==> src/rtl/menu_selector_pkg.sv <==
// Shared menu definitions for the Pong menus: option codes decoded by the game FSM,
// direction-FSM state encodings and the wrapping cursor step.
package pong_menu_pkg;

  localparam logic [1:0] OPT_CONTINUE = 2'd0;
  localparam logic [1:0] OPT_RESTART  = 2'd1;
  localparam logic [1:0] OPT_EXIT     = 2'd2;

  typedef enum logic [1:0] {
    DIR_IDLE   = 2'd0,
    DIR_HOLD   = 2'd1,
    DIR_REPEAT = 2'd2
  } dir_state_e;

  // Up moves toward 0, down toward last_opt; both wrap around.
  function automatic logic [1:0] cursor_step(input logic [1:0] v, input logic up,
                                             input logic [1:0] last_opt);
    if (up) return (v == 2'd0) ? last_opt : v - 2'd1;
    else    return (v == last_opt) ? 2'd0 : v + 2'd1;
  endfunction

endpackage

==> src/rtl/button_debouncer.sv <==
// Two-flop synchronizer followed by a stable-level counter: the output takes the
// synchronized level only after it has differed for DEBOUNCE_CYCLES consecutive cycles.
module button_debouncer #(
  parameter int DEBOUNCE_CYCLES = 250000
) (
  input  logic clock,
  input  logic reset,
  input  logic raw_i,
  output logic level_o
);

  localparam int CNT_W = (DEBOUNCE_CYCLES > 2) ? $clog2(DEBOUNCE_CYCLES) : 1;
  localparam logic [CNT_W-1:0] CNT_LAST = CNT_W'(DEBOUNCE_CYCLES - 1);

  logic             meta_q, sync_q;
  logic             level_q, level_d;
  logic [CNT_W-1:0] cnt_q, cnt_d;

  // Any sample that agrees with the current output restarts the count.
  always_comb begin
    level_d = level_q;
    cnt_d   = '0;
    if (sync_q != level_q) begin
      if (cnt_q == CNT_LAST) level_d = sync_q;
      else                   cnt_d   = cnt_q + 1'b1;
    end
  end

  always_ff @(posedge clock or posedge reset) begin
    if (reset) begin
      meta_q  <= 1'b0;
      sync_q  <= 1'b0;
      level_q <= 1'b0;
      cnt_q   <= '0;
    end else begin
      meta_q  <= raw_i;
      sync_q  <= meta_q;
      level_q <= level_d;
      cnt_q   <= cnt_d;
    end
  end

  assign level_o = level_q;

endmodule

==> src/rtl/menu_selector.sv <==
// Joystick menu front end: debounced enter level/strobe plus a wrapping cursor driven by
// per-direction IDLE/HOLD/REPEAT FSMs. Define MENU_AUTOREPEAT_EN to build hold-to-repeat.
module menu_selector
  import pong_menu_pkg::*;
#(
  parameter int DEBOUNCE_CYCLES = 250000,
  parameter int NUM_OPTIONS     = 3,
  parameter int REPEAT_DELAY    = 25000000,
  parameter int REPEAT_PERIOD   = 10000000
) (
  input  logic       clock,
  input  logic       reset,
  input  logic       menu_active,
  input  logic       joy_button,
  input  logic       joy_up,
  input  logic       joy_down,
  output logic       enter,
  output logic       enter_pulse,
  output logic [1:0] value
);

  if (NUM_OPTIONS < 2 || NUM_OPTIONS > 4 || REPEAT_DELAY < 1 || REPEAT_PERIOD < 1) begin : g_bad_cfg
    $error("menu_selector: parameter out of range");
  end

  localparam logic [1:0] LAST_OPT = 2'(NUM_OPTIONS - 1);

  logic       btn_db, btn_q;
  logic [1:0] dir_db, dir_q;        // index 0 = up, 1 = down
  logic [1:0] step;
  logic       menu_q;
  logic [1:0] value_q, value_d;
  logic       both_dirs;
  dir_state_e state_q [2];
  dir_state_e state_d [2];

  button_debouncer #(.DEBOUNCE_CYCLES(DEBOUNCE_CYCLES)) u_db_button (
    .clock(clock), .reset(reset), .raw_i(joy_button), .level_o(btn_db));
  button_debouncer #(.DEBOUNCE_CYCLES(DEBOUNCE_CYCLES)) u_db_up (
    .clock(clock), .reset(reset), .raw_i(joy_up), .level_o(dir_db[0]));
  button_debouncer #(.DEBOUNCE_CYCLES(DEBOUNCE_CYCLES)) u_db_down (
    .clock(clock), .reset(reset), .raw_i(joy_down), .level_o(dir_db[1]));

  assign both_dirs = dir_db[0] & dir_db[1];

`ifdef MENU_AUTOREPEAT_EN
  localparam int RPT_MAX = (REPEAT_DELAY > REPEAT_PERIOD) ? REPEAT_DELAY : REPEAT_PERIOD;
  localparam int RPT_W   = (RPT_MAX > 2) ? $clog2(RPT_MAX) : 1;
  localparam logic [RPT_W-1:0] DELAY_LAST  = RPT_W'(REPEAT_DELAY - 1);
  localparam logic [RPT_W-1:0] PERIOD_LAST = RPT_W'(REPEAT_PERIOD - 1);

  logic [RPT_W-1:0] rpt_q [2];
  logic [RPT_W-1:0] rpt_d [2];
`endif

  always_comb begin
    for (int i = 0; i < 2; i++) begin
      state_d[i] = state_q[i];
      step[i]    = 1'b0;
`ifdef MENU_AUTOREPEAT_EN
      rpt_d[i]   = rpt_q[i];
`endif
      // Pressing both directions parks both FSMs until a fresh press.
      if (!menu_active || !dir_db[i] || both_dirs) begin
        state_d[i] = DIR_IDLE;
`ifdef MENU_AUTOREPEAT_EN
        rpt_d[i]   = '0;
`endif
      end else begin
        case (state_q[i])
          DIR_IDLE: begin
            if (!dir_q[i]) begin
              state_d[i] = DIR_HOLD;
              step[i]    = 1'b1;
`ifdef MENU_AUTOREPEAT_EN
              rpt_d[i]   = '0;
`endif
            end
          end
`ifdef MENU_AUTOREPEAT_EN
          DIR_HOLD: begin
            if (rpt_q[i] == DELAY_LAST) begin
              state_d[i] = DIR_REPEAT;
              step[i]    = 1'b1;
              rpt_d[i]   = '0;
            end else begin
              rpt_d[i]   = rpt_q[i] + 1'b1;
            end
          end
          DIR_REPEAT: begin
            if (rpt_q[i] == PERIOD_LAST) begin
              step[i]  = 1'b1;
              rpt_d[i] = '0;
            end else begin
              rpt_d[i] = rpt_q[i] + 1'b1;
            end
          end
`else
          DIR_HOLD:   state_d[i] = DIR_HOLD;
          DIR_REPEAT: state_d[i] = DIR_HOLD;
`endif
          default:    state_d[i] = DIR_IDLE;
        endcase
      end
    end
  end

  // Entering a menu always lands on the first option, even over a same-cycle step.
  always_comb begin
    value_d = value_q;
    if (menu_active && !menu_q) value_d = OPT_CONTINUE;
    else if (step[0])           value_d = cursor_step(value_q, 1'b1, LAST_OPT);
    else if (step[1])           value_d = cursor_step(value_q, 1'b0, LAST_OPT);
  end

  always_ff @(posedge clock or posedge reset) begin
    if (reset) begin
      btn_q   <= 1'b0;
      dir_q   <= 2'b00;
      menu_q  <= 1'b0;
      value_q <= OPT_CONTINUE;
      for (int i = 0; i < 2; i++) begin
        state_q[i] <= DIR_IDLE;
`ifdef MENU_AUTOREPEAT_EN
        rpt_q[i]   <= '0;
`endif
      end
    end else begin
      btn_q   <= btn_db;
      dir_q   <= dir_db;
      menu_q  <= menu_active;
      value_q <= value_d;
      for (int i = 0; i < 2; i++) begin
        state_q[i] <= state_d[i];
`ifdef MENU_AUTOREPEAT_EN
        rpt_q[i]   <= rpt_d[i];
`endif
      end
    end
  end

  assign enter       = btn_db;
  assign enter_pulse = btn_db & ~btn_q;
  assign value       = value_q;

endmodule

==> config.mk <==
export PLATFORM = asap7
export DESIGN_NAME = menu_selector
export DESIGN_NICKNAME = d
export VERILOG_FILES = /design/src/rtl/menu_selector_pkg.sv /design/src/rtl/button_debouncer.sv /design/src/rtl/menu_selector.sv
export SDC_FILE = /design/constraint.sdc
export NUM_CORES = 1
export LEC_CHECK = 0
export BUFFER_PORTS_ARGS = -buffer_cell BUFx2_ASAP7_75t_R
export CORE_AREA = 1 1 12.5 12.7
export CORNER = BC
export CTS_BUF_LIST = BUFx16f_ASAP7_75t_R
export DETAILED_ROUTE_END_ITERATION = 10
export DIE_AREA = 0 0 13.5 13.7
export PLACE_DENSITY_LB_ADDON = 0.08
export SYNTH_ARGS = -nofsm -noshare
export SYNTH_HDL_FRONTEND = slang
export SYNTH_HIERARCHICAL = 1
export SYNTH_MINIMUM_KEEP_SIZE = 0
export SYNTH_SLANG_ARGS = --single-unit
export TNS_END_PERCENT = 50
==> constraint.sdc <==
# times in ps, capacitances in fF
create_clock -name clock -period 250 [get_ports clock]
set_clock_uncertainty 10 [all_clocks]
set_input_delay 50 -clock clock [delete_from_list [all_inputs] [get_ports clock]]
set_output_delay 50 -clock clock [all_outputs]
set_load 2 [all_outputs]
==> asap7_excerpts/config.mk <==
# Excerpt of asap7/config.mk
# The design's config.mk overrides what is set with ?=.
export DONT_USE_CELLS          = *x1p*_ASAP7* *xp*_ASAP7*
export DONT_USE_CELLS          += SDF* ICG*
export MIN_ROUTING_LAYER       ?= M2
export MIN_CLK_ROUTING_LAYER   ?= M4
export MAX_ROUTING_LAYER       ?= M7
==> asap7_excerpts/tech.lef <==
# Excerpt of asap7/lef/asap7_tech_1x_201209.lef
LAYER M2
  TYPE ROUTING ;
  DIRECTION HORIZONTAL ;
  WIDTH 0.018 ;
  PITCH 0.045 0.036 ;
END M2
LAYER M3
  TYPE ROUTING ;
  DIRECTION VERTICAL ;
  PITCH 0.036 ;
  WIDTH 0.018 ;
END M3
LAYER M4
  TYPE ROUTING ;
  DIRECTION HORIZONTAL ;
  PITCH 0.048 ;
  WIDTH 0.024 ;
END M4
LAYER M5
  TYPE ROUTING ;
  DIRECTION VERTICAL ;
  PITCH 0.048 ;
  WIDTH 0.024 ;
END M5
LAYER M6
  TYPE ROUTING ;
  DIRECTION HORIZONTAL ;
  PITCH 0.064 ;
  WIDTH 0.032 ;
END M6
LAYER M7
  TYPE ROUTING ;
  DIRECTION VERTICAL ;
  PITCH 0.064 ;
  WIDTH 0.032 ;
  TYPE ROUTING ;
  DIRECTION VERTICAL ;
END M7
# Excerpt of asap7/lef/asap7sc7p5t_28_R_1x_220121a.lef
SITE asap7sc7p5t
  CLASS CORE ;
  SIZE 0.054 BY 0.270 ;
END asap7sc7p5t
==> asap7_excerpts/setRC.tcl <==
# Excerpt of asap7/setRC.tcl
# Resistance in kohm and capacitance in fF, per um of wire. Final timing uses extracted values instead.
set_layer_rc -layer M2 -resistance 4.62311E-02 -capacitance 1.84542E-01
set_layer_rc -layer M3 -resistance 3.63251E-02 -capacitance 1.53955E-01
set_layer_rc -layer M4 -resistance 2.03083E-02 -capacitance 1.89434E-01
set_layer_rc -layer M5 -resistance 1.93005E-02 -capacitance 1.71593E-01
set_layer_rc -layer M6 -resistance 1.18619E-02 -capacitance 1.76146E-01
set_layer_rc -layer M7 -resistance 1.25311E-02 -capacitance 1.47030E-01
set_wire_rc -signal -resistance 3.23151E-02 -capacitance 1.73323E-01
set_wire_rc -clock -resistance 5.13971E-02 -capacitance 1.44549E-01
==> asap7_excerpts/cells.lib <==
/* An excerpt, not the whole library; the values are those that the flow read. It holds, for a
   selection of cell families, the type with the most instances after synthesis of the first run. It
   also covers part of the worst setup path after layout of the first run. Delay tables are given
   for some arcs of that path. Further tables are examples, with their first few index points only.
   All files have the units and conditions of the first. Everything else is left out. */
/* asap7/lib/NLDM/asap7sc7p5t_INVBUF_RVT_FF_nldm_220122.lib.gz */
library (asap7sc7p5t_INVBUF_RVT_FF_nldm_211120) {
  delay_model : table_lookup;
  capacitive_load_unit (1,ff);
  leakage_power_unit : "1pW";
  time_unit : "1ps";
  voltage_unit : "1V";
  nom_temperature : 0;
  nom_voltage : 0.77;
  operating_conditions (PVT_0P77V_0C) {
    process : 1;
    temperature : 0;
    voltage : 0.77;
  }
  cell (INVx1_ASAP7_75t_R) {
    area : 0.04374;
    leakage_power () {
      value : 32.6162;
    }
    pin (Y) {
      direction : output;
      function : "!A";
      max_capacitance : 46.08;
    }
    pin (A) {
      direction : input;
      capacitance : 0.683716;
    }
  }
}
/* asap7/lib/NLDM/asap7sc7p5t_OA_RVT_FF_nldm_211120.lib.gz */
library (asap7sc7p5t_OA_RVT_FF_nldm_211120) {
  lu_table_template (delay_template_7x7_x1) {
    variable_1 : input_net_transition;
    variable_2 : total_output_net_capacitance;
  }
  cell (OAI21x1_ASAP7_75t_R) {
    area : 0.11664;
    leakage_power () {
      value : 91.5746;
    }
    pin (Y) {
      direction : output;
      function : "(!A1 * !A2) + (!B)";
      max_capacitance : 46.08;
      timing () {
        related_pin : "A2";
        timing_sense : negative_unate;
        timing_type : combinational;
        cell_rise (delay_template_7x7_x1) {
          index_1 ("5, 10, 20, 40, 80, 160, 320");
          index_2 ("0.72, 1.44, 2.88, 5.76, 11.52, 23.04, 46.08");
          values ( \
            "7.62249, 9.5004, 13.1941, 20.5259, 35.1274, 64.3086, 122.646", \
            "8.79694, 10.7015, 14.4116, 21.754, 36.3768, 65.5727, 123.861", \
            "10.6223, 12.7978, 16.8088, 24.1873, 38.8103, 68.0325, 126.366", \
            "13.2696, 15.9262, 20.5735, 28.794, 43.4584, 72.717, 131.206", \
            "17.2274, 20.5181, 26.2519, 36.0986, 52.9224, 82.4706, 140.835", \
            "23.354, 27.4966, 34.5892, 46.7621, 66.4664, 100.974, 160.968", \
            "32.9131, 38.2257, 47.4283, 62.7154, 87.3468, 128.026, 197.173" \
          );
        }
      }
    }
    pin (A1) {
      direction : input;
      capacitance : 1.23921;
    }
    pin (A2) {
      direction : input;
      capacitance : 1.07892;
    }
    pin (B) {
      direction : input;
      capacitance : 1.37889;
    }
  }
}
/* asap7/lib/NLDM/asap7sc7p5t_SIMPLE_RVT_FF_nldm_211120.lib.gz */
library (asap7sc7p5t_SIMPLE_RVT_FF_nldm_250407) {
  lu_table_template (delay_template_7x7) {
    variable_1 : input_net_transition;
    variable_2 : total_output_net_capacitance;
  }
  cell (AND3x1_ASAP7_75t_R) {
    area : 0.08748;
    cell_leakage_power : 64.4823;
    leakage_power () {
      value : 64.4823;
    }
    pin (Y) {
      direction : output;
      function : "(A * B * C)";
      max_capacitance : 46.08;
    }
    pin (A) {
      direction : input;
      capacitance : 0.653322;
    }
    pin (B) {
      direction : input;
      capacitance : 0.612447;
    }
    pin (C) {
      direction : input;
      capacitance : 0.645417;
    }
  }
  cell (AND3x2_ASAP7_75t_R) {
    area : 0.10206;
    pin (Y) {
      direction : output;
      function : "(A * B * C)";
      max_capacitance : 92.16;
      timing () {
        related_pin : "C";
        timing_sense : positive_unate;
        timing_type : combinational;
        cell_rise (delay_template_7x7) {
          index_1 ("5, 10, 20, 40, 80, 160, 320");
          index_2 ("1.44, 2.88, 5.76, 11.52, 23.04, 46.08, 92.16");
          values ( \
            "20.8595, 23.7911, 28.6501, 37.0738, 52.7043, 83.2407, 144.086", \
            "21.5565, 24.4839, 29.3456, 37.7633, 53.3973, 83.9436, 144.774", \
            "22.8341, 25.763, 30.6164, 39.0352, 54.6688, 85.2211, 146.055", \
            "24.8464, 27.8319, 32.7705, 41.267, 56.9442, 87.4818, 148.321", \
            "27.9655, 31.0326, 36.036, 44.6269, 60.4475, 91.0697, 151.908", \
            "32.5601, 35.8158, 40.9738, 49.7267, 65.5362, 96.2103, 157.218", \
            "38.5549, 42.1204, 47.6565, 56.7682, 72.9357, 103.655, 164.643" \
          );
        }
      }
    }
    pin (A) {
      direction : input;
      capacitance : 0.654126;
    }
    pin (B) {
      direction : input;
      capacitance : 0.612335;
    }
    pin (C) {
      direction : input;
      capacitance : 0.645518;
    }
  }
  cell (NAND2x1_ASAP7_75t_R) {
    area : 0.08748;
    cell_leakage_power : 73.0228;
    leakage_power () {
      value : 73.0228;
    }
    pin (Y) {
      direction : output;
      function : "(!A) + (!B)";
      max_capacitance : 46.08;
    }
    pin (A) {
      direction : input;
      capacitance : 1.07898;
    }
    pin (B) {
      direction : input;
      capacitance : 1.08055;
    }
  }
  cell (OR5x1_ASAP7_75t_R) {
    area : 0.11664;
    pin (Y) {
      direction : output;
      function : "(A) + (B) + (C) + (D) + (E)";
      max_capacitance : 46.08;
      timing () {
        related_pin : "D";
        timing_sense : positive_unate;
        timing_type : combinational;
        cell_fall (delay_template_7x7) {
          index_1 ("5, 10, 20, 40, 80, 160, 320");
          index_2 ("0.72, 1.44, 2.88, 5.76, 11.52, 23.04, 46.08");
          values ( \
            "31.0154, 34.1902, 39.3472, 47.8413, 62.5728, 89.858, 143.277", \
            "31.9488, 35.1254, 40.2692, 48.7728, 63.4906, 90.7866, 144.206", \
            "33.6021, 36.7786, 41.9195, 50.4247, 65.15, 92.4509, 145.871", \
            "36.3921, 39.5975, 44.7668, 53.2798, 68.0244, 95.3381, 148.739", \
            "40.2084, 43.5131, 48.8743, 57.6098, 72.5667, 99.9795, 153.383", \
            "46.3699, 49.8347, 55.3851, 64.3203, 79.5006, 107.21, 160.851", \
            "57.3596, 61.1592, 67.1435, 76.5934, 92.1576, 120.086, 173.673" \
          );
        }
      }
    }
    pin (A) {
      direction : input;
      capacitance : 0.56734;
    }
    pin (B) {
      direction : input;
      capacitance : 0.522478;
    }
    pin (C) {
      direction : input;
      capacitance : 0.520474;
    }
    pin (D) {
      direction : input;
      capacitance : 0.52088;
    }
    pin (E) {
      direction : input;
      capacitance : 0.561649;
    }
  }
}
/* asap7/lib/NLDM/asap7sc7p5t_SEQ_RVT_FF_nldm_220123.lib */
library (asap7sc7p5t_SEQ_RVT_FF_nldm_220123) {
  power_lut_template (passive_power_template_7x1) {
    variable_1 : input_transition_time;
  }
  cell (DFFASRHQNx1_ASAP7_75t_R) {
    area : 0.37908;
    leakage_power () {
      value : 190.671;
    }
    pin (QN) {
      direction : output;
      function : "IQN";
      max_capacitance : 46.08;
    }
    pin (CLK) {
      direction : input;
      capacitance : 0.503152;
      internal_power () {
        when : "(!D * !RESETN * !SETN * !QN)";
        rise_power (passive_power_template_7x1) {
          index_1 ("5, 10, 20");
          values ( \
            "0.3345, 0.32966, 0.324972" \
          );
        }
      }
    }
    pin (D) {
      direction : input;
      capacitance : 0.623429;
    }
    pin (RESETN) {
      direction : input;
      capacitance : 0.802909;
    }
    pin (SETN) {
      direction : input;
      capacitance : 1.16446;
    }
    ff (IQN,IQNN) {
      clear : "!SETN";
      clocked_on : "CLK";
      next_state : "!D";
      preset : "!RESETN";
    }
  }
}
**Cells and area after synthesis of the first run, for the excerpt's cell types**

Instances and area:

| cell type | number | total area (sq um) |
|---|---|---|
| DFFASRHQNx1 | 71 | 26.915 |
| AND3x1 | 32 | 2.799 |
| NAND2x1 | 25 | 2.187 |
| INVx1 | 25 | 1.094 |
| OAI21x1 | 18 | 2.100 |
| OR5x1 | 3 | 0.350 |
| AND3x2 | 3 | 0.306 |
| types not in the excerpt (23) | 136 | 15.440 |
| all cells | 313 | 51.190 |

**Worst setup path after layout of the first run, arc by arc**

Loads are pin plus wire capacitance. Wire resistance can move a delay away from a plain table lookup.

- Path type: reg2reg
- Clock arrival at the launching flip-flop: 36.9 ps

Arcs:

| cell type | pins | transitions | input wire delay (ps) | input transition (ps) | fanout | load capacitance (fF) | arc delay (ps) | output arrival (ps) |
|---|---|---|---|---|---|---|---|---|
| DFFASRHQNx1 | CLK to QN | rise to fall | 0.0 | 8.0 | 4 | 3.45 | 49.5 | 86.3 |
| OR5x1 | D to Y | fall to fall | 0.2 | 30.4 | 9 | 8.42 | 57.6 | 144.1 |
| OR4x1 | B to Y | fall to fall | 1.9 | 53.2 | 8 | 8.26 | 54.3 | 200.3 |
| OAI21x1 | A2 to Y | fall to rise | 0.5 | 49.6 | 1 | 0.82 | 14.6 | 215.3 |
| AND3x2 | C to Y | rise to rise | 0.1 | 17.0 | 1 | 0.68 | 20.9 | 236.3 |

- Arrival: 236.3 ps
- Data required time: 262.4 ps
- Path slack: 26.0 ps

==> results of run 1 <==
==> cells by family after synthesis <==
| group | Yosys count | share of synthesized area |
|---|---|---|
| simple gates | 150 | 0.2871 |
| flops | 71 | 0.5258 |
| buf+inv | 37 | 0.04785 |
| compound gates | 36 | 0.08801 |
| xor+xnor | 15 | 0.04785 |
| other cells | 4 | 0.003418 |
==> per-layer routing <==
| layer | vias to the layer above | global-route usage | share of wire |
|---|---|---|---|
| M6 | 0 | 0 | 0 |
| M7 | - | 0 | 0 |
| M4 | 20 | 0.01786 | 0.037 |
| M2 | 1859 | 0.1320 | 0.44 |
| M1 | 1183 | - | - |
| M5 | 0 | 0.02360 | 0.025 |
| M3 | 68 | 0.1096 | 0.50 |
==> per-stage QoR <==
step                      hold WS (ps)  cell area (sq um)  worst slack (ps)
after floorplan                  20.83              54.12             47.42
after global placement           21.08              56.80             31.76
after detailed placement         21.23              56.80             30.02
after CTS                       0.3770              60.03             27.40
after global routing            0.9562              60.03             20.14
final                            2.717              60.03             26.02
==> layout make-up <==
type / instances / area (sq um)
inverters: 25 / 1.094
tie cells: 71 / 3.106
flip-flops and latches: 71 / 26.91
repair buffers: 20 / 1.604
multi-input cells: 201 / 21.65
clock inverters: 5 / 0.2624
fillers: 691 / 72.89
clock buffers: 9 / 2.887
well taps: 86 / 2.508
==> cell usage in the layout, fill, tap and decap left out, types with 5 or more instances in the layout <==
cell type    Yosys  routed
OR2x2            7       7
AND4x1           6       6
NAND2x1         25      25
AND2x2          18      18
OAI21x1         18      18
BUFx2            3      10
BUFx16f          0       9
XOR2x2          12      12
OA21x2           6       6
BUFx3            3      10
OA211x2          7       7
NOR3x1           5       5
DFFASRHQNx1     71      71
INVx1           25      27
OR4x2            9       9
TIEHIx1          4      71
AND3x1          32      32
OR4x1           18      18
OR3x1           15      15
==> worst max-delay path by stage <==
stage | startpoint | endpoint | slack, ps | cells past startpoint
6_report | u_db_down/cnt_q[2]$_DFF_PP0_ | u_db_down/cnt_q[17]$_DFF_PP0_ | 26 | 4
5_1_grt | u_db_down/cnt_q[2]$_DFF_PP0_ | u_db_down/cnt_q[17]$_DFF_PP0_ | 20 | 4
4_1_cts | u_db_up/cnt_q[2]$_DFF_PP0_ | u_db_up/cnt_q[17]$_DFF_PP0_ | 27 | 4
3_5_place_dp | u_db_down/cnt_q[2]$_DFF_PP0_ | u_db_down/cnt_q[17]$_DFF_PP0_ | 30 | 4
3_3_place_gp | u_db_down/cnt_q[2]$_DFF_PP0_ | u_db_down/cnt_q[17]$_DFF_PP0_ | 32 | 4
2_1_floorplan | u_db_button/cnt_q[0]$_DFF_PP0_ | u_db_button/cnt_q[11]$_DFF_PP0_ | 47 | 5
==> state kept, by name (all words and copies together) (netlist names), 2 cells and up <==
name	flops
u_db_button/cnt_q	18
u_db_down/cnt_q	18
u_db_up/cnt_q	18
dir_q	2
state_q	2
value	2
==> critical path: stages, from the launching register on <==
cell         delay, ps
DFFASRHQNx1         49
OR5x1               58
OR4x1               54
OAI21x1             15
AND3x2              21
==> power breakdown <==
part           leakage (uW)  switching [uW]  internal [uW]
clock network       0.00307             180            331
logic                0.0173            32.1           16.2
registers           0.00726            5.82            258
total                0.0276             218            605
==> timing repair <==
item / 4_1_cts / 5_1_grt
endpoints found under the hold margin: 1 / 0
setup endpoints to repair: 0 / 0
hold buffers: 1 / 0
==> results.md, run 1 <==
## STA
* actual slew at the worst max-slew pin: 131.8 ps
* count of pins over their slew limit: 0
* RSZ-0062 raised after global routing: no
* Hold Fails Final Rpt: 0
* count of final setup violators: 0
* sum of negative setup slack: 0 ps
* post-route fraction of the period consumed by the critical path: 0.8959
* min Tclk post-route: 224.0 ps
* maximum clock frequency: 4465 MHz
* relative slew slack: 0.5880

## Power and ir drop
* total power of the final layout: 823.2 uW
* peak supply drop: 4.545 mV
* Power Density: 13710 nW/um^2
* Leakage: 0.02765 uW

## Min path
* class of the tightest hold or removal check: input port to flip-flop
* launch instance of the worst min-delay path: joy_up
* endpoint of the worst hold-timing path: u_db_up/meta_q$_DFF_PP0_
* number of cells on the worst hold path: 1

## Critical path
* Crit Reg-Reg Startpoint: u_db_down/cnt_q[2]$_DFF_PP0_
* Reg2Reg Capture Point: u_db_down/cnt_q[17]$_DFF_PP0_
* kind of critical path: flip-flop to flip-flop
* startpoint type of the worst setup path: flip-flop
* sort of element at the end of the critical path: flip-flop
* R2R Setup Slk: 26 ps
* R2R cell count: 4
* CP required: 262 ps
* critical path data arrival time: 236 ps
* critical path fanouts, max: 9

## Synthesis
* area share of the largest cell type after synthesis: 0.5258
* count of mapped cells out of synthesis: 313
* number of distinct library cell variants in the gate-level netlist after synthesis: 30
* most used standard cells in the synthesized netlist: DFFASRHQNx1 (71), AND3x1 (32), INVx1 (25), NAND2x1 (25)
* Yosys top cell by area: DFFASRHQNx1
* post-synthesis area per instance: 0.1635 sq um
* post-synthesis register bit count: 71
* post-synthesis cell area: 51.19 sq um
* cell with the most instances after synthesis: DFFASRHQNx1
* sequential share of the synthesized area: 0.5258
* Yosys warning count: 35
* Async S/R FF share, synth: 1.000
* top post-synthesis cells by area: DFFASRHQNx1 (53%), AND3x1 (5.5%), NAND2x1 (4.3%)
* predominant post-synthesis flop cell: DFFASRHQNx1

## Floorplan
* effective utilization at floorplan: 0.3851
* standard-cell row count: 43
* DIE WIDTH: 13.50 um
* Die Area: 185.0 sq um
* # IOs: 10
* area of the core region: 132.9 sq um
* Die Ht: 13.70 um

## Routing
* M4 wirelength from detailed routing: 30 um
* per-cell routed wire length: 1.652 um
* count of nets left with antenna violations after detail routing: 0
* post-detailed-routing wire length: 806 um
* number of DRC markers after the initial detailed-route iteration: 43
* total length of routed M3 wires: 399 um
* average vias per placed instance: 6.414
* overall via count from detail_route: 3130
* routed length on M2: 355 um
* iteration count of the initial detailed-routing pass: 3
* Post-route DRC: 0

## Job
* max cap viols: 0

## CTS
* buffers from clock root to sink, at most: 2
* Gates resized, CTS repair: 0
* Post-CTS Setup Inserts: 0
* clock tree from TritonCTS: done
* CTS sink cnt: 71
* clock insertion delay at the later pin of the skew report: 37 ps
* number of buffers created by CTS: 9
* clock transition time at the flip-flop clock pins of the worst setup and hold paths: 8 ps
* CTS root buf: BUFx16f
* CTS H-tree lvls: 3

## Placed design
* number of instances in the placed design: 473
* Final GP Congestion: 0.5186
* number of buffers inserted by port buffering: 9
* half-perimeter wire length after placement: 569.1 um

## Layout
* synthesis-to-layout area growth: 17.26%
* post-route non-filler standard cell count: 488
* ant diodes: 0
* final-stage net count: 405
* end-of-flow core utilization: 0.4516
* fraction of final layout cells with drive strength greater than 1: 0.2562

## Status
* outcome: completed

## GRT
* total global-route track usage: 0.05738
* wire length of the first global-routing pass: 1360 um
* number of global-route vias before repair: 2919
* maximum number of pins on one net before global-route repair: 22
* total congestion overflow after global routing: 0

No activity file was read; power rests on OpenSTA's default activity.
==> run 2: changes to the inputs <==
--- a/config.mk
+++ b/config.mk
@@ -12,6 +12,7 @@
 export DETAILED_ROUTE_END_ITERATION = 10
 export DIE_AREA = 0 0 13.5 13.7
 export PLACE_DENSITY_LB_ADDON = 0.08
+export REMOVE_ABC_BUFFERS = 1
 export SYNTH_ARGS = -nofsm -noshare
 export SYNTH_HDL_FRONTEND = slang
 export SYNTH_HIERARCHICAL = 1
==> run 2 against run 1 <==
Clock power increased by 3%. Flip-flop and latch count unchanged. Hold slack got worse by 0.79 ps. Core utilization increased by 0.099 points. Global-route usage increased by 0.19 points. Via count decreased by 0.19%. Critical endpoint unchanged. Power increased by 1.8%. Routed wire length increased by 2.5%. Non-clock buffer count unchanged. Final cell count increased by 0.41%. Critical path type unchanged.
==> results.md, run 2 (synthesis results as in run 1) <==
## Routing
* post-detailed-routing wire length: 826 um, +2.5%
* average vias per placed instance: 6.376, -0.60%
* count of nets left with antenna violations after detail routing: 0, unchanged
* per-cell routed wire length: 1.686 um, +2.1%
* iteration count of the initial detailed-routing pass: 3, unchanged
* number of DRC markers after the initial detailed-route iteration: 67, +56%
* overall via count from detail_route: 3124, -0.19%
* Post-route DRC: 0, unchanged

## Layout
* filler cell count in the final layout: 700, +1.3%
* area of the multi-input gates: 21.65 sq um, unchanged
* registers with the highest flip-flop counts: u_db_button/cnt_q x18, u_db_down/cnt_q x18, u_db_up/cnt_q x18
* Sequential Area: 26.91 sq um, unchanged
* cell area after layout: 60.16 sq um, +0.22%
* synthesis-to-layout area growth: 17.52%
* fraction of final layout cells with drive strength greater than 1: 0.2599, +0.003682
* final-stage net count: 405, unchanged
* ant diodes: 0, unchanged
* commonest non-fill, non-tap cells in the layout: DFFASRHQNx1 (71), TIEHIx1 (71), AND3x1 (32), INVx1 (27), NAND2x1 (25)

## Critical path
* sequence of cells on the critical path: OR5x1, OR4x1, OAI21x1, AND3x2
* combined buffer and inverter count along the critical path: 0, unchanged
* startpoint type of the worst setup path: flip-flop
* Reg2Reg Capture Point: u_db_down/cnt_q[17]$_DFF_PP0_
* largest stage delay on the critical path: 57 ps, about the same
* Crit Reg-Reg Startpoint: u_db_down/cnt_q[2]$_DFF_PP0_
* CP required: 263 ps, about the same
* critical path data arrival time: 235 ps, -2 ps
* R2R cell count: 4, unchanged
* sort of element at the end of the critical path: flip-flop
* critical path fanouts, max: 9, unchanged
* cell with the largest stage delay on the worst path: OR5x1
* R2R Setup Slk: 28 ps, +2 ps
* kind of critical path: flip-flop to flip-flop
* kind of cell with the highest combined delay on the critical path: simple AND/OR/NAND/NOR gates

## Floorplan
* effective utilization at floorplan: 0.3851, unchanged
* Die Ht: 13.70 um, unchanged
* standard-cell row count: 43, unchanged
* Die Area: 185.0 sq um, unchanged
* # IOs: 10, unchanged
* area of the core region: 132.9 sq um, unchanged
* DIE WIDTH: 13.50 um, unchanged

## Job
* max cap viols: 0, unchanged

## STA
* maximum clock frequency: 4505 MHz, +0.90%
* min Tclk post-route: 222.0 ps, -1.994 ps
* count of pins over their slew limit: 0, unchanged
* actual slew at the worst max-slew pin: 137.4 ps, +5.606 ps
* smallest hold slack: 1.923 ps, -0.7934 ps
* RSZ-0062 raised after global routing: no
* Hold Fails Final Rpt: 0, unchanged
* post-route fraction of the period consumed by the critical path: 0.8879, -0.007974
* sum of negative setup slack: 0 ps, unchanged
* relative slew slack: 0.5705, -0.01752
* count of final setup violators: 0, unchanged

## Status
* outcome: completed

## Placed design
* post-detailed-placement cell area: 56.80 sq um, unchanged
* half-perimeter wire length after placement: 568.1 um, -0.18%
* Final GP Congestion: 0.5201, +0.29%
* number of buffers inserted by port buffering: 9, unchanged

## CTS
* CTS sink cnt: 71, unchanged
* CTS root buf: BUFx16f
* clock insertion delay at the later pin of the skew report: 37 ps, about the same
* CTS H-tree lvls: 3, unchanged
* clock tree from TritonCTS: done
* number of buffers created by CTS: 9, unchanged
* Gates resized, CTS repair: 0, unchanged
* buffers from clock root to sink, at most: 2, unchanged
* clock transition time at the flip-flop clock pins of the worst setup and hold paths: 8 ps, about the same

## Power and ir drop
* Leakage: 0.02778 uW, +0.48%
* peak supply drop: 4.497 mV, -1.0%
* Power Density: 13920 nW/um^2, +1.5%

## Min path
* number of cells on the worst hold path: 1, unchanged
* launch instance of the worst min-delay path: joy_up
* class of the tightest hold or removal check: input port to flip-flop
* endpoint of the worst hold-timing path: u_db_up/meta_q$_DFF_PP0_

## GRT
* wire length of the first global-routing pass: 1403 um, +3.2%
* number of global-route vias before repair: 2944, +0.86%
* total congestion overflow after global routing: 0, unchanged
* total global-route track usage: 0.05928, +0.001902
* maximum number of pins on one net before global-route repair: 22, unchanged

run 2: final cells by class:
| cell class | instances | area share |
|---|---|---|
| clock buffers | 9 | 0.04799 |
| clock inverters | 7 | 0.006544 |
| inverters | 25 | 0.01818 |
| multi-input cells | 201 | 0.3599 |
| flip-flops and latches | 71 | 0.4474 |
| well taps | 86 | 0.04169 |
| tie cells | 71 | 0.05162 |
| repair buffers | 20 | 0.02666 |
run 2: what timing repair did:
item,4_1_cts,5_1_grt
hold buffers,1,0
endpoints found under the hold margin,1,0
setup buffers,0,0
run 2: routing by layer:
metal	GRT usage	vias to the layer above	wire (um)
M7	0	-	0
M4	0.01655	18	35
M6	0	0	0
M1	-	1183	-
M3	0.1123	76	414
M5	0.02735	0	23
M2	0.1365	1847	353
run 2: power breakdown:
part / switching, uW / internal (uW) / total (uW)
Combinational: 31.4 / 15.4 / 46.8
Sequential: 6.58 / 258 / 265
Clock: 192 / 334 / 526
run 2: per-stage QoR:
stage | cells | utilization | total power, uW | setup WS [ps]
after floorplan | 368 | - | 305.4 | 36.74
after global placement | 473 | 0.4274 | 315.2 | 31.99
after detailed placement | 473 | 0.4274 | 315.4 | 30.04
after CTS | 490 | 0.4526 | 844.6 | 29.90
after global routing | 490 | 0.4526 | 863.2 | 22.53
final | 490 | 0.4526 | 837.6 | 28.01
run 2: how the worst max path moves through the flow:
| stage | from | end | depth (start not counted) |
|---|---|---|---|
| finish | u_db_down/cnt_q[2]$_DFF_PP0_ | u_db_down/cnt_q[17]$_DFF_PP0_ | 4 |
| global route | u_db_down/cnt_q[2]$_DFF_PP0_ | u_db_down/cnt_q[16]$_DFF_PP0_ | 4 |
| CTS | u_db_down/cnt_q[2]$_DFF_PP0_ | u_db_down/cnt_q[17]$_DFF_PP0_ | 4 |
| detailed placement | u_db_down/cnt_q[2]$_DFF_PP0_ | u_db_down/cnt_q[17]$_DFF_PP0_ | 4 |
| global placement | u_db_down/cnt_q[2]$_DFF_PP0_ | u_db_down/cnt_q[17]$_DFF_PP0_ | 4 |
| floorplan | u_db_button/cnt_q[0]$_DFF_PP0_ | u_db_button/cnt_q[17]$_DFF_PP0_ | 4 |
==> run 3: changes to the inputs <==
--- a/config.mk
+++ b/config.mk
@@ -11,6 +11,7 @@
 export CTS_BUF_LIST = BUFx16f_ASAP7_75t_R
 export DETAILED_ROUTE_END_ITERATION = 10
 export DIE_AREA = 0 0 13.5 13.7
+export GPL_ROUTABILITY_DRIVEN = 0
 export PLACE_DENSITY_LB_ADDON = 0.08
 export REMOVE_ABC_BUFFERS = 1
 export SYNTH_ARGS = -nofsm -noshare
==> constraint.sdc (replaced) <==
# times in ps, capacitances in fF
create_clock -name clock -period 250 [get_ports clock]
set_clock_uncertainty 10 [all_clocks]
set_input_delay 37.5 -clock clock [delete_from_list [all_inputs] [get_ports clock]]
set_output_delay 37.5 -clock clock [all_outputs]
set_load 2 [all_outputs]
==> run 3 against run 2 <==
First-iteration DRC count is 12% higher. Flip-flop and latch count stayed put. Sequential share of layout area is 0.32 points lower. Routed wire length is 0.24% higher. Register-to-register slack hardly changed. Largest cell class unchanged.
==> results.md, run 3 (synthesis results as in run 1) <==
## Routing
* overall via count from detail_route: 3171, +1.5%
* per-cell routed wire length: 1.669 um, -0.97%
* iteration count of the initial detailed-routing pass: 2, -1
* count of nets left with antenna violations after detail routing: 0, unchanged
* number of DRC markers after the initial detailed-route iteration: 75, +12%
* Post-route DRC: 0, unchanged
* post-detailed-routing wire length: 828 um, +0.24%
* average vias per placed instance: 6.393, +0.28%

## Layout
* commonest non-fill, non-tap cells in the layout: DFFASRHQNx1 (71), TIEHIx1 (71), AND3x1 (32), INVx1 (27), NAND2x1 (25)
* synthesis-to-layout area growth: 18.37%
* filler cell count in the final layout: 695, -0.71%
* final-stage net count: 411, +1.5%
* ant diodes: 0, unchanged
* cell area after layout: 60.59 sq um, +0.73%
* fraction of final layout cells with drive strength greater than 1: 0.2707, +0.01083
* registers with the highest flip-flop counts: u_db_button/cnt_q x18, u_db_down/cnt_q x18, u_db_up/cnt_q x18

## Power and ir drop
* Power Density: 13860 nW/um^2, -0.46%
* Leakage: 0.02804 uW, +0.94%
* peak supply drop: 4.460 mV, -0.82%

## GRT
* M2 global-route usage: 0.1363, -0.0002038
* maximum number of pins on one net before global-route repair: 22, unchanged
* total global-route track usage: 0.05935, +0.00007600
* M4 layer usage reported by global route: 0.01677, +0.0002178
* total congestion overflow after global routing: 0, unchanged
* M3 track demand over resource: 0.1127, +0.0003256
* number of global-route vias before repair: 2954, +0.34%
* Top Usage Layer GRT: M2
* wire length of the first global-routing pass: 1407 um, +0.29%

## CTS
* CTS sink cnt: 71, unchanged
* buffers from clock root to sink, at most: 2, unchanged
* CTS H-tree lvls: 3, unchanged
* Gates resized, CTS repair: 0, unchanged
* number of buffers created by CTS: 9, unchanged
* clock insertion delay at the later pin of the skew report: 38 ps, about the same
* number of hold-repair buffers added at the cts stage: 7, +6
* CTS root buf: BUFx16f
* clock transition time at the flip-flop clock pins of the worst setup and hold paths: 8 ps, about the same
* clock tree from TritonCTS: done
* Post-CTS Setup Inserts: 0, unchanged

## STA
* count of pins over their slew limit: 0, unchanged
* sum of negative setup slack: 0 ps, unchanged
* maximum clock frequency: 4513 MHz, +0.18%
* count of final setup violators: 0, unchanged
* min Tclk post-route: 221.6 ps, -0.3884 ps
* relative slew slack: 0.5692, -0.001246
* smallest hold slack: 7.161 ps, +5.237 ps
* post-route fraction of the period consumed by the critical path: 0.8864, -0.001554
* RSZ-0062 raised after global routing: no
* Hold Fails Final Rpt: 0, unchanged
* actual slew at the worst max-slew pin: 137.8 ps, +0.3989 ps

## Floorplan
* standard-cell row count: 43, unchanged
* Die Area: 185.0 sq um, unchanged
* area of the core region: 132.9 sq um, unchanged
* Die Ht: 13.70 um, unchanged
* DIE WIDTH: 13.50 um, unchanged
* effective utilization at floorplan: 0.3851, unchanged
* # IOs: 10, unchanged

## Placed design
* half-perimeter wire length after placement: 568.1 um, unchanged
* post-detailed-placement cell area: 56.80 sq um, unchanged
* number of buffers inserted by port buffering: 9, unchanged

## Status
* outcome: completed

## Critical path
* R2R Setup Slk: 28 ps, about the same
* critical path fanouts, max: 9, unchanged
* sort of element at the end of the critical path: flip-flop
* startpoint type of the worst setup path: flip-flop
* critical path data arrival time: 234 ps, about the same
* CP required: 263 ps, about the same
* kind of critical path: flip-flop to flip-flop

## Min path
* class of the tightest hold or removal check: input port to async pin

## Job
* max cap viols: 0, unchanged

==> run 3: cell count changes in the layout (fill, tap and decap cells not counted), sizes merged <==
cell | previous run | this run
BUF | 29 | 35
==> run 3: area by class of cell <==
class / instances / area, sq um / area share
flip-flops and latches: 71 / 26.91 / 0.4442
well taps: 86 / 2.508 / 0.04139
clock buffers: 9 / 2.887 / 0.04764
tie cells: 71 / 3.106 / 0.05125
inverters: 25 / 1.094 / 0.01805
repair buffers: 26 / 2.041 / 0.03369
multi-input cells: 201 / 21.65 / 0.3573
clock inverters: 7 / 0.3937 / 0.006497
==> run 3: path summary, 6_finish.rpt <==
check | from | end | cells past startpoint
hold reg to reg | u_db_down/meta_q$_DFF_PP0_ | u_db_down/sync_q$_DFF_PP0_ | 1
max in group asynchronous | reset | u_db_button/cnt_q[8]$_DFF_PP0_ | 2
setup / recovery | u_db_down/cnt_q[2]$_DFF_PP0_ | u_db_down/cnt_q[17]$_DFF_PP0_ | 4
min in group clock | menu_active | menu_q$_DFF_PP0_ | 2
hold / removal | reset | btn_q$_DFF_PP0_ | 2
setup reg to reg | u_db_down/cnt_q[2]$_DFF_PP0_ | u_db_down/cnt_q[17]$_DFF_PP0_ | 4
==> run 3: power breakdown <==
part           switching [uW]  internal (uW)
registers                6.57            258
logic                    31.9           17.0
clock network             192            334
==> run 3: worst max-delay path: stages, from the launching register on <==
cell and delay, ps:
DFFASRHQNx1 49, OR5x1 57, OR4x1 54, OAI21x1 14
AND3x2 21
==> run 3: through the flow <==
step	utilization	setup WS [ps]	power (uW)	cells
finish	0.4559	28.40	839.8	496
global route	0.4559	22.53	865.3	496
CTS	0.4559	29.90	846.6	496
detailed placement	0.4274	30.04	315.4	473
global placement	0.4274	31.99	315.2	473
floorplan	-	36.74	305.4	368
==> run 3: metal layers <==
metal / share of wire / wire (um)
M2: 0.43 / 353
M3: 0.50 / 413
M4: 0.045 / 37
M5: 0.028 / 23
M6: 0 / 0
M7: 0 / 0
